--- src/rtl/spi_master_arbiter.sv ---
// Round-robin arbiter sharing one SPI master between NUM_REQUESTERS clients; define SPI_ARBITER_TIMEOUT_EN for the WAIT watchdog.
// Grant one cycle after request; requests are level-held until grant, and the master's done pulse ends the busy window.
module spi_master_arbiter #(
    parameter int NUM_REQUESTERS  = 4,
    parameter int DATA_WIDTH      = 32,
    parameter int CS_SETUP_CYCLES = 2,
    parameter int CS_HOLD_CYCLES  = 2,
    parameter int TIMEOUT_CYCLES  = 4096
) (
    input  logic                                 clock,
    input  logic                                 reset_n,
    input  logic [NUM_REQUESTERS-1:0]            request,
    input  logic [NUM_REQUESTERS*DATA_WIDTH-1:0] request_data,
    input  logic [NUM_REQUESTERS-1:0]            request_clock_polarity,
    input  logic [NUM_REQUESTERS-1:0]            request_clock_phase,
    output logic [NUM_REQUESTERS-1:0]            grant,
    output logic [NUM_REQUESTERS-1:0]            response_valid,
    output logic [DATA_WIDTH-1:0]                response_data,
    output logic                                 response_error,
    output logic                                 master_enable,
    output logic [DATA_WIDTH-1:0]                master_write_data,
    output logic                                 master_clock_polarity,
    output logic                                 master_clock_phase,
    output logic [NUM_REQUESTERS-1:0]            master_chip_select,
    input  logic                                 master_done,
    input  logic [DATA_WIDTH-1:0]                master_read_data
);

    localparam int IDX_W   = $clog2(NUM_REQUESTERS);
    localparam int CNT_MAX = (CS_SETUP_CYCLES > CS_HOLD_CYCLES) ? CS_SETUP_CYCLES : CS_HOLD_CYCLES;
    localparam int CNT_W   = $clog2(CNT_MAX + 1);
    localparam logic [NUM_REQUESTERS-1:0] OWNER_LSB = NUM_REQUESTERS'(1);

    typedef enum logic [2:0] {IDLE, SETUP, START, WAIT, HOLD, RESPOND} state_t;

    state_t             state;
    logic [IDX_W-1:0]   last_owner;
    logic [IDX_W-1:0]   win_idx;
    logic               win_vld;
    logic [CNT_W-1:0]   phase_cnt;

    function automatic logic [IDX_W-1:0] wrap_idx(input logic [IDX_W-1:0] base, input int off);
        int sum;
        sum = int'(base) + off;
        return IDX_W'(sum % NUM_REQUESTERS);
    endfunction

    // Search starts just after the previous owner so every requester gets a turn.
    always_comb begin
        win_vld = 1'b0;
        win_idx = '0;
        for (int k = 1; k <= NUM_REQUESTERS; k++) begin
            if (!win_vld && request[wrap_idx(last_owner, k)]) begin
                win_vld = 1'b1;
                win_idx = wrap_idx(last_owner, k);
            end
        end
    end

`ifdef SPI_ARBITER_TIMEOUT_EN
    localparam int TO_W = $clog2(TIMEOUT_CYCLES + 1);
    logic [TO_W-1:0] wd_cnt;
    logic            err_q;
    logic            resp_err_q;

    always_ff @(posedge clock or negedge reset_n) begin
        if (!reset_n) begin
            wd_cnt     <= '0;
            err_q      <= 1'b0;
            resp_err_q <= 1'b0;
        end else begin
            case (state)
                IDLE:    err_q <= 1'b0;
                START:   wd_cnt <= '0;
                WAIT: begin
                    if (!master_done) begin
                        if (wd_cnt == TO_W'(TIMEOUT_CYCLES - 1)) err_q <= 1'b1;
                        else                                      wd_cnt <= wd_cnt + 1'b1;
                    end
                end
                HOLD:    if (phase_cnt == CNT_W'(CS_HOLD_CYCLES - 1)) resp_err_q <= err_q;
                RESPOND: resp_err_q <= 1'b0;
                default: ;
            endcase
        end
    end

    wire wd_expired = (wd_cnt == TO_W'(TIMEOUT_CYCLES - 1));
    assign response_error = resp_err_q;
`else
    wire wd_expired = 1'b0;
    assign response_error = 1'b0;
`endif

    always_ff @(posedge clock or negedge reset_n) begin
        if (!reset_n) begin
            state                 <= IDLE;
            last_owner            <= IDX_W'(NUM_REQUESTERS - 1);
            phase_cnt             <= '0;
            grant                 <= '0;
            response_valid        <= '0;
            response_data         <= '0;
            master_enable         <= 1'b0;
            master_write_data     <= '0;
            master_clock_polarity <= 1'b0;
            master_clock_phase    <= 1'b0;
            master_chip_select    <= '1;
        end else begin
            master_enable  <= 1'b0;
            response_valid <= '0;
            case (state)
                IDLE: begin
                    if (win_vld) begin
                        grant                 <= OWNER_LSB << win_idx;
                        master_chip_select    <= ~(OWNER_LSB << win_idx);
                        master_write_data     <= request_data[win_idx*DATA_WIDTH +: DATA_WIDTH];
                        master_clock_polarity <= request_clock_polarity[win_idx];
                        master_clock_phase    <= request_clock_phase[win_idx];
                        last_owner            <= win_idx;
                        phase_cnt             <= '0;
                        state                 <= SETUP;
                    end
                end
                SETUP: begin
                    if (phase_cnt == CNT_W'(CS_SETUP_CYCLES - 1)) begin
                        master_enable <= 1'b1;
                        state         <= START;
                    end else begin
                        phase_cnt <= phase_cnt + 1'b1;
                    end
                end
                START: state <= WAIT;
                WAIT: begin
                    // A watchdog abort reports a zero read word alongside the error flag.
                    if (master_done) begin
                        response_data <= master_read_data;
                        phase_cnt     <= '0;
                        state         <= HOLD;
                    end else if (wd_expired) begin
                        response_data <= '0;
                        phase_cnt     <= '0;
                        state         <= HOLD;
                    end
                end
                HOLD: begin
                    if (phase_cnt == CNT_W'(CS_HOLD_CYCLES - 1)) begin
                        master_chip_select <= '1;
                        response_valid     <= grant;
                        state              <= RESPOND;
                    end else begin
                        phase_cnt <= phase_cnt + 1'b1;
                    end
                end
                RESPOND: begin
                    grant <= '0;
                    state <= IDLE;
                end
                default: state <= IDLE;
            endcase
        end
    end

endmodule
--- config.mk ---
export PLATFORM = ihp-sg13g2
export DESIGN_NAME = spi_master_arbiter
export DESIGN_NICKNAME = d
export VERILOG_FILES = /design/src/rtl/spi_master_arbiter.sv
export SDC_FILE = /design/constraint.sdc
export NUM_CORES = 1
export LEC_CHECK = 0
export ABC_AREA = 1
export BUFFER_PORTS_ARGS = -buffer_cell sg13g2_buf_4
export CORE_MARGIN = 22
export CORE_UTILIZATION = 49
export CTS_CLUSTER_DIAMETER = 60
export DETAILED_ROUTE_END_ITERATION = 10
export GPL_TIMING_DRIVEN = 0
export PLACE_DENSITY = 0.8
export SLEW_MARGIN = 20
export SYNTH_ARGS = -nofsm -noshare
export SYNTH_HDL_FRONTEND = slang
export SYNTH_SLANG_ARGS = --single-unit
--- constraint.sdc ---
create_clock -name clock -period 1.6 [get_ports clock]
set_input_delay 0.32 -clock clock [delete_from_list [all_inputs] [get_ports clock]]
set_output_delay 0.32 -clock clock [all_outputs]
set_load 0.02 [all_outputs]
---- Word level (Yosys, flattened, before mapping) ----
Index checks and enable logic that the tools add are counted.
word-level totals
  register bits ........................... 86
  bits of input ports ..................... 175
  output and inout bits ................... 80
  logic and storage cells ................. 91
cells by class
  add/subtract/negate cells ............... 5
  $lt $le $gt $ge ......................... 5
  eq/ne operators ......................... 11
  shifts and indexed selects .............. 2
  muxes and demuxes ....................... 39
  bitwise operators ....................... 1
  reductions and logical operators ........ 17
operators by type and width
  kind                 count
  $shiftx 128x8->32    1
  $mux 32              1
  $mux 4               5
  $pmux 4 s2           2
  $lt 2x3->1 const B   5
  $pmux 3 s5           1
  $mux 2               7
  $bmux 1 s2           6
  $mux 1               12
  $mux 3               4
  $ne 2x2->1 const B   5
  $reduce_and 4->1     2
  $add 2x1->2 const B  3
  $eq 3x2->1 const B   2
  $eq 3x3->1 const B   2
  $pmux 2 s3           1
  $reduce_and 2->1     3
  $add 2x2->2 const B  2
  $not 4->4            1
  $reduce_bool 2->1    2
  $shl 1x2->4 const A  1
  $eq 3x1->1 const B   1
  $logic_and 1x1->1    3
  $logic_not 1->1      3
  other kinds (5)      5

---- Depth between registers and ports, before layout ----
Gate-level depths: netlist of run 1.
  depth in word-level cells ............... 17
  gate-level depth with buffers ........... 18
  depth with buffers taken out ............ 14

---- Worst setup path after synthesis of run 1 ----
Ideal clock, no wire load.
  path type ............................... input to register
  from .................................... input request[1]
  to ...................................... register master_write_data[4]
  arrival ................................. 1,241 ps
  required time ........................... 1,482 ps
  setup slack ............................. 242 ps
  stages on the path ...................... 14
  path buffers ............................ 2
  path through ............................ nand2_1 -> nand2_2 -> nor2_2 -> nand2_2 -> nand2_2 -> nand2_2 -> nand2_2 -> nand2_2 -> buf_8 -> nor2_2 -> buf_8 -> a21oi_2 -> nor2b_1 -> nor2_2
between the ends
  cells in the longest elaborated chain, start to end .. 13
RTL lines
  item                                                   RTL line  text
  from (decl)                                            12        input logic [NUM_REQUESTERS-1:0] request,
  $bmux 1 s2                                             53        if (!win_vld && request[wrap_idx(last_owner, k)]) begin
  $mux 1 (not written as such)                           53
  $mux 1                                                 53
  $logic_not 1->1                                        53
  $logic_and 1x1->1                                      53
  $mux 1                                                 53
  $logic_not 1->1                                        53
  $logic_and 1x1->1                                      53
  $mux 1                                                 53
  $logic_not 1->1                                        53
  $logic_and 1x1->1                                      53
  $mux 2 or $mux 1 (tied branches)                       53
  $shiftx 128x8->32 or $reduce_and 2->1 (tied branches)  -
  to (signal assigned)                                   116       master_write_data <= request_data[win_idx*DATA_WIDTH +: DATA_WIDTH];
  to (decl)                                              21        output logic [DATA_WIDTH-1:0] master_write_data,
Parallel ways exist; a longest one is shown, timed or not. The select of a mux whose other input is x is not followed.
A chain may end at the register's enable or synchronous reset.

---- Final worst setup path of run 1 ----
  from .................................... register last_owner[0]
  to ...................................... register master_write_data[6]
between the ends
  cells in the longest elaborated chain, start to end .. 14
RTL lines
  item                                                   RTL line  text
  from (decl)                                            37        logic [IDX_W-1:0] last_owner;
  from (signal assigned)                                 98        last_owner <= IDX_W'(NUM_REQUESTERS - 1);
  from (signal assigned)                                 119       last_owner <= win_idx;
  $add 2x1->2                                            44        sum = int'(base) + off;
  $bmux 1 s2                                             53
  $mux 1 (not written as such)                           53
  $mux 1                                                 53
  $logic_not 1->1                                        53
  $logic_and 1x1->1                                      53
  $mux 1                                                 53
  $logic_not 1->1                                        53
  $logic_and 1x1->1                                      53
  $mux 1                                                 53
  $logic_not 1->1                                        53
  $logic_and 1x1->1                                      53
  $mux 2 or $mux 1 (tied branches)                       53
  $shiftx 128x8->32 or $reduce_and 2->1 (tied branches)  -
Parallel ways exist; a longest one is shown, timed or not. The select of a mux whose other input is x is not followed.

==> results of run 1 <==
[stage by stage]
step | hold WS, ns | setup slack [ns] | std cells
4_1_cts | 0.162 | -0.0508 | 908
3_3_place_gp | 0.266 | -0.00391 | 818
6_report | 0.176 | -0.156 | 922
2_1_floorplan | 0.254 | 0.242 | 565
3_5_place_dp | 0.268 | -0.886 | 866
5_1_grt | 0.152 | -0.262 | 922
[worst paths after layout]
kind / slack (ns) / end / startpoint
setup / recovery: -0.16 / master_write_data[6] / last_owner[0]
min in group asynchronous: 0.37 / master_write_data[28] / reset_n
hold / removal: 0.18 / response_data[17] / master_read_data[17]
setup reg to reg: -0.16 / master_write_data[6] / last_owner[0]
max in group asynchronous: 0.68 / response_data[2] / reset_n
hold reg to reg: 0.28 / phase_cnt[1] / phase_cnt[1]
[area by class of cell]
| type | instances | area (sq um) | area share |
|---|---|---|---|
| Buffer | 31 | 468 | 0.0324 |
| Timing Repair Buffer | 336 | 4940 | 0.342 |
| Multi-Input combinational cell | 420 | 4250 | 0.294 |
| Clock buffer | 17 | 392 | 0.0271 |
| Clock inverter | 10 | 54.4 | 0.00376 |
| Sequential cell | 86 | 4210 | 0.291 |
| Inverter | 21 | 134 | 0.00928 |
| Tie cell | 1 | 7.26 | 0.000502 |
[worst max-delay path: cells and delay by family (launching register included)]
family / cells / cell delay [ns]
flops: 1 / 0.21
simple gates: 7 / 0.64
compound gates: 1 / 0.11
buf+inv: 4 / 0.48
xor+xnor: 1 / 0.20
[Yosys cell counts, drive strengths merged]
cell type and count:
nand3 110, dfrbpq 86, nor2b 76, nand2 71, nor2 70, buf 37
mux2 32, nand2b 23, a21oi 21, inv 21, o21ai 10, nor3 3
a22oi 1, nand4 1, tielo 1, xnor2 1, xor2 1
[layer usage]
layer,vias to the layer above,global-route usage,share of wire,routed length [um]
Metal4,2,0.00862,0.069,2070
Metal2,2515,0.303,0.50,15100
Metal1,2623,-,-,-
Metal5,-,0,0.00023,7
Metal3,238,0.185,0.43,12900
[flip-flops by register name, summed over array words and instances (netlist names)]
name and cells:
master_clock_polarity 1, grant 4, last_owner 2, master_enable 1, master_write_data 32, master_clock_phase 1
response_valid 4, state 3, phase_cnt 2, response_data 32, master_chip_select 4
[cells by family after synthesis]
logic type,Yosys count,synth area share
multiplexers,32,0.0648
AND/OR/NAND/NOR,354,0.347
XOR/XNOR,2,0.00324
other,1,0.000809
flip-flops,86,0.470
buffers and inverters,58,0.0724
AO/OA/AOI/OAI,32,0.0417
[repair_timing]
item	in CTS	in global routing
setup buffers	18	22
setup endpoints to repair	43	42
pin swaps	10	25
resized for setup	83	66
==> run_results.csv, run 1 <==
group,metric,value,unit
run_status,status,"finished, violations left",
run_status,violations,"fanout limit, setup timing",
die,core.rowCount,35,
die,start_util,0.502,
timing,clock_skew,0.00636,ns
route,wl,30.1,mm
global_routing,grt.total_usage,0.120,
timing,drv_fanout,1,
critical_path,cp_max_fo,8,
clocking,cts_num_sinks,86,
route,drt_drc_violations_left,0,
die,die_area,32100,sq um
clocking,cts_tree,"built",
critical_path,cp-end-kind,"register",
clocking,insertion_delay,0.33,ns
critical_path,crit_chain,"buf_16, xor2_1, nand2_2, nand3_1, nor2_2, buf_1, a21oi_1, buf_1, buf_2, nand3_1, nand3_1, nor2b_1, nor2b_1",
clocking,cts-buffers-inserted,17,
worst_hold_path,min_path_cells,2,
clocking,htreeDepth,4,
final_layout,layout.nets,1089,
final_layout,num_antenna_cells,0,
synthesis,synth_top_area_share,0.470,
global_routing,grt-ovfl-total,0,
timing,fmax,569,MHz
global_routing,antenna_found_initial,0,
critical_path,crit_top_cell,"nand3_1",
die,io_pins,255,
critical_path,cp.arrival,1.96,ns
critical_path,cp_slowest_cell,"dfrbpq_2",
final_layout,design_area,14500,sq um
clocking,clk_pin_slew,0.04,ns
final_layout,final_common_cell,"buf_4",
critical_path,required,1.80,ns
timing,worst_pin_slew,0.256,ns
timing,final_max_slew_viol_count,0,
clocking,clockBufferDepth,2,
final_layout,nFillCells,664,
synthesis,yosysTopAreaCell,"dfrbpq_1",
route,via_per_inst,5.83,
global_routing,grt_pass1_vias,5469,
critical_path,reg2reg_depth,13,
timing,setup_slack,-0.156,ns
timing,finalCriticalPeriod,1.76,ns
synthesis,ys_types,27,
timing,rsz0062_at_grt,"true",
clocking,hold_buffers,0,
synthesis,yosysWarningCount,1,
die,die_w,179,um
placement,placed_area,13000,sq um
final_layout,drive_gt1_frac,0.469,
final_layout,layout_common_cells,"buf_4 (262), nand3_1 (110), dfrbpq_1 (85), nor2b_1 (65), buf_1 (55)",
placement,portBuffers,253,
synthesis,synth_seq_cells,86,
route,drt-initial-drc-count,250,
critical_path,worstSetupStartpointType,"register",
final_layout,area_delta_synth_final,61.3,%
synthesis,syn_area_per_cell,15.9,sq um
critical_path,criticalPathCategory,"register to register",
synthesis,netlist_instances,565,
timing,tns,-3.06,ns
synthesis,seq_area_frac_synth,0.470,
critical_path,slowest_delay,0.21,ns
die,core,17800,sq um
placement,dpl.hpwl,23.9,mm
placement,gp_congestion,0.609,
synthesis,syn_nets,740,
job,cap_viol_max_count,0,
final_layout,finish.utilization,0.810,
clocking,clock-root-buffer,"buf_4",
timing,setup_viol,38,
die,die_y,179,um
global_routing,grt_start_max_net_pins,17,
timing,slew_headroom,0.898,
synthesis,synth.top_cells.by_area,"dfrbpq_1 (47%), nand3_1 (11%), nor2b_1 (7.3%)",
route,drtAntennaViolNets,0,
route,via_count,5378,
die,nWellTaps,0,
route,drtPass1Iterations,4,
synthesis,netlist_area,8970,sq um
worst_hold_path,worstHoldPathType,"primary input to register",
timing,hold_viol,0,
route,avgRoutedWirePerCell,32.7,um
timing,period_share,1.10,
global_routing,grt_pass1_wl,41.8,mm
Power of run 1 is not shown: default switching activity piles up to over one toggle a cycle in this logic, so the estimate is an artifact.
==> run 2, diff against run 1 <==
Clock period 1.6 ns to 2 ns, I/O delays scaled along.
==> run 2 against run 1 <==
The run ends with fanout limit unresolved. Global-route usage fell by 0.35 points. Design area fell by 6.4%. Fmax fell by 8.1%. Count of clock-buffer cells in the layout did not move. Critical path type unchanged. Largest cell class unchanged.
==> run_results.csv, run 2 (same netlist as run 1, synthesis figures left out) <==
group,metric,value,unit
clocking,clock-root-buffer,"buf_4",
clocking,clk_pin_slew,0.04,ns
die,io_pins,255,
final_layout,drive_gt1_frac,0.416,
timing,tns,0,ns
critical_path,r2r_slack,0.09,ns
route,drtAntennaViolNets,0,
final_layout,final_common_cell,"buf_4",
die,die_y,179,um
timing,clock_skew,0.00864,ns
global_routing,grt_pass1_vias,5302,
clocking,cts_num_sinks,86,
clocking,cts_tree,"built",
critical_path,crit_end,"master_write_data[31]",
clocking,cts-buffers-inserted,17,
final_layout,num_antenna_cells,0,
critical_path,worstSetupStartpointType,"register",
die,die_w,179,um
timing,whs,0.250,ns
critical_path,cp_max_fo,8,
clocking,insertion_delay,0.34,ns
run_status,violations,"fanout limit",
route,drtPass1Iterations,4,
timing,worst_pin_slew,0.249,ns
die,nWellTaps,0,
placement,placed_area,13000,sq um
final_layout,reg_top3,"master_write_data: 32 flops, response_data: 32 flops",
timing,slew_headroom,0.901,
worst_hold_path,worstHoldPathType,"primary input to register",
route,drt-initial-drc-count,182,
clocking,htreeDepth,4,
global_routing,grt-ovfl-total,0,
critical_path,reg2reg_depth,20,
clocking,clockBufferDepth,2,
critical_path,cp-end-kind,"register",
die,die_area,32100,sq um
run_status,status,"finished, violations left",
timing,hold_viol,0,
route,via_per_inst,5.66,
placement,placed_cells,866,
critical_path,criticalPathCategory,"register to register",
final_layout,layout.nets,1062,
placement,gp_congestion,0.609,
die,start_util,0.502,
global_routing,grt.total_usage,0.117,
timing,final_max_slew_viol_count,0,
placement,dpl.hpwl,23.9,mm
final_layout,design_area,13500,sq um
timing,setup_viol,0,
die,core.rowCount,35,
critical_path,required,2.23,ns
route,via_count,5064,
timing,period_share,0.955,
job,cap_viol_max_count,0,
final_layout,final_cell_count_no_fill,895,
global_routing,grt_start_max_net_pins,17,
route,avgRoutedWirePerCell,31.4,um
placement,portBuffers,253,
die,core,17800,sq um
global_routing,grt_pass1_wl,40.4,mm
timing,drv_fanout,1,
critical_path,worstSetupStartpoint,"last_owner[0]",
final_layout,nFillCells,767,
route,drt_drc_violations_left,0,
route,wl,28.1,mm
critical_path,cp.arrival,2.14,ns
timing,finalCriticalPeriod,1.91,ns
final_layout,area_delta_synth_final,50.9,%
critical_path,r2r_end,"master_write_data[31]",
critical_path,r2r_start,"last_owner[0]",
global_routing,antenna_found_initial,0,
final_layout,layout_common_cells,"buf_4 (262), nand3_1 (110), dfrbpq_1 (85), nor2b_1 (72), nand2_1 (52)",
timing,fmax,523,MHz
## run 2: through the flow
stage          utilization  worst slack, ns
2_1_floorplan            -            0.562
3_3_place_gp         0.708            0.316
3_5_place_dp         0.728           -0.486
4_1_cts              0.756          0.00963
5_1_grt              0.758          -0.0129
6_report             0.758           0.0891
## run 2: area by class of cell
type | count | area (sq um) | share of cell area
Timing Repair Buffer | 303 | 4110 | 0.304
Clock inverter | 10 | 54.4 | 0.00402
Inverter | 21 | 132 | 0.00979
Multi-Input combinational cell | 420 | 4100 | 0.303
Buffer | 37 | 517 | 0.0382
Sequential cell | 86 | 4210 | 0.311
Tie cell | 1 | 7.26 | 0.000536
Clock buffer | 17 | 392 | 0.0290
## run 2: repair_timing
| action | 4_1_cts | 5_1_grt |
|---|---|---|
| setup endpoints to repair | 41 | 41 |
| hold buffers | 0 | 0 |
| pin swaps | 1 | 3 |
| setup buffers | 0 | 2 |
| resized for setup | 16 | 9 |
## run 2: worst min-delay path by stage
stage                              start                 to  cells after the start
floorplan                   phase_cnt[1]       phase_cnt[1]                      2
global placement            phase_cnt[1]       phase_cnt[1]                      2
detailed placement          phase_cnt[1]       phase_cnt[1]                      2
CTS                 master_read_data[17]  response_data[17]                      2
global route         master_read_data[9]   response_data[9]                      2
finish              master_read_data[17]  response_data[17]                      2
## run 2: critical path, stage by stage (launching register included)
cell      delay [ns]
dfrbpq_2        0.20
buf_16          0.07
buf_8           0.08
inv_8           0.03
nand2_2         0.03
nand2_2         0.07
nor2_2          0.13
nor2_2          0.07
nand2_1         0.05
nor2b_1         0.10
buf_4           0.11
buf_4           0.12
nor2_2          0.06
buf_8           0.08
buf_8           0.08
buf_8           0.08
buf_4           0.10
nand2_1         0.04
nand3_1         0.12
nor2b_1         0.11
nor2_2          0.04
## run 2: routing by layer
| layer | part of all wire | routed length (um) | global-route usage | vias to the layer above |
|---|---|---|---|---|
| Metal5 | 0 | 0 | 0 | - |
| Metal4 | 0.040 | 1110 | 0.00632 | 0 |
| Metal3 | 0.44 | 12400 | 0.181 | 173 |
| Metal2 | 0.52 | 14600 | 0.294 | 2324 |
| Metal1 | - | - | - | 2567 |
Power of run 2 is left out for the same reason.
==> run 3, diff against run 2 <==
Settings changed: ABC_AREA 1 to not set, CORE_UTILIZATION 49 to 50, SETUP_SLACK_MARGIN set to 0.02.
==> run 3 against run 2 <==
The run still ends with fanout limit unresolved. Sequential share of layout area fell by 0.76 points. Synthesized cell count fell by 6.7%. Fmax rose by 6.1%. Setup slack improved by 0.11 ns. Count of clock-buffer cells in the layout did not move. Wire length rose by 4.5%. Cell count fell by 4.0%. Global-route usage rose by 0.30 points. Non-clock buffer count rose by 15. Design area rose by 2.5%. Critical endpoint is now master_write_data[9]. Largest cell class unchanged.
==> run_results.csv, run 3 <==
group,metric,value,unit
timing,final_max_slew_viol_count,0,
synthesis,ys_types,30,
route,wl_metal3,14.2,mm
final_layout,num_antenna_cells,0,
timing,whs,0.254,ns
global_routing,grt-ovfl-total,0,
synthesis,yosysWarningCount,1,
route,drt_drc_violations_left,0,
synthesis,yosysMostFrequentCell,"inv_1",
critical_path,required,2.21,ns
route,via_per_inst,6.03,
synthesis,synth_top_area_share,0.449,
final_layout,final_common_cell,"buf_4",
final_layout,layout_common_cells,"buf_4 (259), inv_1 (106), dfrbpq_1 (86), mux2_1 (68), buf_1 (60)",
run_status,violations,"fanout limit",
critical_path,worstSetupStartpointType,"register",
synthesis,yosysTopAreaCell,"dfrbpq_1",
synthesis,synth-main-ff-cell,"dfrbpq_1",
clocking,cts_num_sinks,86,
timing,drv_fanout,1,
die,die_area,32800,sq um
timing,rsz0062_at_grt,"false",
global_routing,grt_start_max_net_pins,17,
global_routing,grt.total_usage,0.120,
final_layout,finish.utilization,0.745,
timing,period_share,0.901,
synthesis,synthTopCellsByCount,"inv_1 (96), dfrbpq_1 (86), mux2_1 (68), a21o_1 (54), a22oi_1 (39)",
die,io_pins,255,
critical_path,cp_slowest_cell,"dfrbpq_1",
final_layout,reg_top3,"master_write_data: 32 flops, response_data: 32 flops",
critical_path,cp-end-kind,"register",
synthesis,netlist_instances,527,
timing,slew_headroom,0.887,
final_layout,layout.nets,1026,
clocking,hold_buffers,0,
final_layout,register_area,4210,sq um
worst_hold_path,worstHoldPathType,"primary input to register",
critical_path,cp_max_fo,8,
timing,tns,0,ns
die,nWellTaps,0,
critical_path,slowest_delay,0.23,ns
synthesis,syn_area_per_cell,17.8,sq um
synthesis,synth_seq_cells,86,
run_status,status,"finished, violations left",
route,wl,29.3,mm
clocking,postCtsSetupRepairBufs,0,
placement,gp_congestion,0.624,
die,die_y,181,um
die,die_w,181,um
die,core,18600,sq um
clocking,clock-root-buffer,"buf_4",
job,cap_viol_max_count,0,
route,drt-initial-drc-count,360,
power,vdd_ir_drop_max,0.0109,V
route,drtAntennaViolNets,0,
power,power.leakage,436,nW
die,core.rowCount,36,
clocking,insertion_delay,0.34,ns
power,finalPower,9.23,mW
clocking,cts-buffers-inserted,17,
clocking,clockBufferDepth,2,
global_routing,grt_pass1_wl,42.9,mm
route,avgRoutedWirePerCell,34.1,um
global_routing,grt_pass1_vias,5506,
timing,setup_slack,0.198,ns
critical_path,cp_top_family,"buffers and inverters",
placement,dpl.hpwl,24.9,mm
critical_path,critPathBufInv,5,
route,wl_metal4,1.12,mm
timing,fmax,555,MHz
synthesis,synth.top_cells.by_area,"dfrbpq_1 (45%), mux2_1 (13%), a21o_1 (7.3%)",
timing,hold_viol,0,
final_layout,nFillCells,797,
timing,worst_pin_slew,0.282,ns
clocking,clk_pin_slew,0.04,ns
placement,portBuffers,250,
timing,setup_viol,0,
critical_path,criticalPathCategory,"register to register",
die,start_util,0.504,
synthesis,seq_area_frac_synth,0.449,
synthesis,netlist_area,9390,sq um
critical_path,crit_chain,"buf_8, buf_1, nor2b_1, a21o_1, a221oi_1, buf_8, buf_16, buf_1, mux2_1, a22oi_1",
critical_path,cp.arrival,2.01,ns
clocking,cts_tree,"built",
synthesis,syn_nets,702,
route,drt-metal2-wl,13.9,mm
final_layout,area_delta_synth_final,47.7,%
timing,finalCriticalPeriod,1.80,ns
placement,pre_cts_ws,-0.0325,ns
global_routing,antenna_found_initial,0,
clocking,htreeDepth,4,
timing,clock_skew,0.00356,ns
power,power_density,666,nW/um^2
route,via_count,5183,
route,drtPass1Iterations,5,
final_layout,drive_gt1_frac,0.373,
final_layout,multi_input_area,3760,sq um
[run 3: cell types whose count changed in the layout (fill, tap and decap cells not counted), sizes merged, moves of 5 or more]
cell	delta
a21o	+54
a21oi	-11
a221oi	+36
a22oi	+38
and2	+5
buf	+15
inv	+75
mux2	+36
nand2	-61
nand2b	-17
nand3	-85
nor2	-60
nor2b	-69
o21ai	+7
[run 3: report_power, final]
part / internal [mW] / total, mW / switching (mW)
Combinational: 2.29 / 4.41 / 2.11
Clock: 0.619 / 1.09 / 0.472
Sequential: 3.44 / 3.73 / 0.297
Total: 6.35 / 9.23 / 2.88
[run 3: area by class of cell]
type | count | share of cell area
plain buffers | 50 | 0.0637
inverters | 96 | 0.0377
tie cells | 1 | 0.000523
repair buffers | 305 | 0.291
clock inverters | 10 | 0.00393
clock buffers | 17 | 0.0283
multi-input cells | 294 | 0.271
flip-flops and latches | 86 | 0.304
[run 3: repair_timing]
item,4_1_cts,5_1_grt
setup endpoints to repair,0,9
endpoints found under the hold margin,0,0
resized for setup,0,2
[run 3: worst paths after layout]
kind	cells after the start	from	end	slack, ns
min in group asynchronous	3	reset_n	response_data[17]	0.64
max	10	last_owner[1]	master_write_data[9]	0.20
max reg2reg	10	last_owner[1]	master_write_data[9]	0.20
min reg2reg	2	phase_cnt[1]	phase_cnt[1]	0.29
min	2	master_read_data[12]	response_data[12]	0.25
max in group asynchronous	5	reset_n	response_data[15]	0.80
[run 3: metal layers]
layer | GRT usage | vias to the layer above | part of all wire
Metal2 | 0.284 | 2423 | 0.47
Metal1 | - | 2565 | -
Metal3 | 0.202 | 191 | 0.48
Metal5 | 0 | - | 0.0033
Metal4 | 0.00260 | 4 | 0.038
[run 3: logic make-up after synthesis]
| logic type | count (synthesis) | share of synthesized area |
|---|---|---|
| compound gates | 156 | 0.200 |
| buf+inv | 146 | 0.150 |
| flops | 86 | 0.449 |
| simple gates | 69 | 0.0678 |
| mux | 68 | 0.131 |
| xor+xnor | 1 | 0.00155 |
| other cells | 1 | 0.000773 |
[run 3: through the flow]
stage | cells | area (sq um)
2_1_floorplan | 527 | 9390
3_3_place_gp | 777 | 13000
3_5_place_dp | 832 | 13400
5_1_grt | 859 | 13900
6_report | 859 | 13900
4_1_cts | 859 | 13900
No activity file was read; power rests on OpenSTA's default activity.
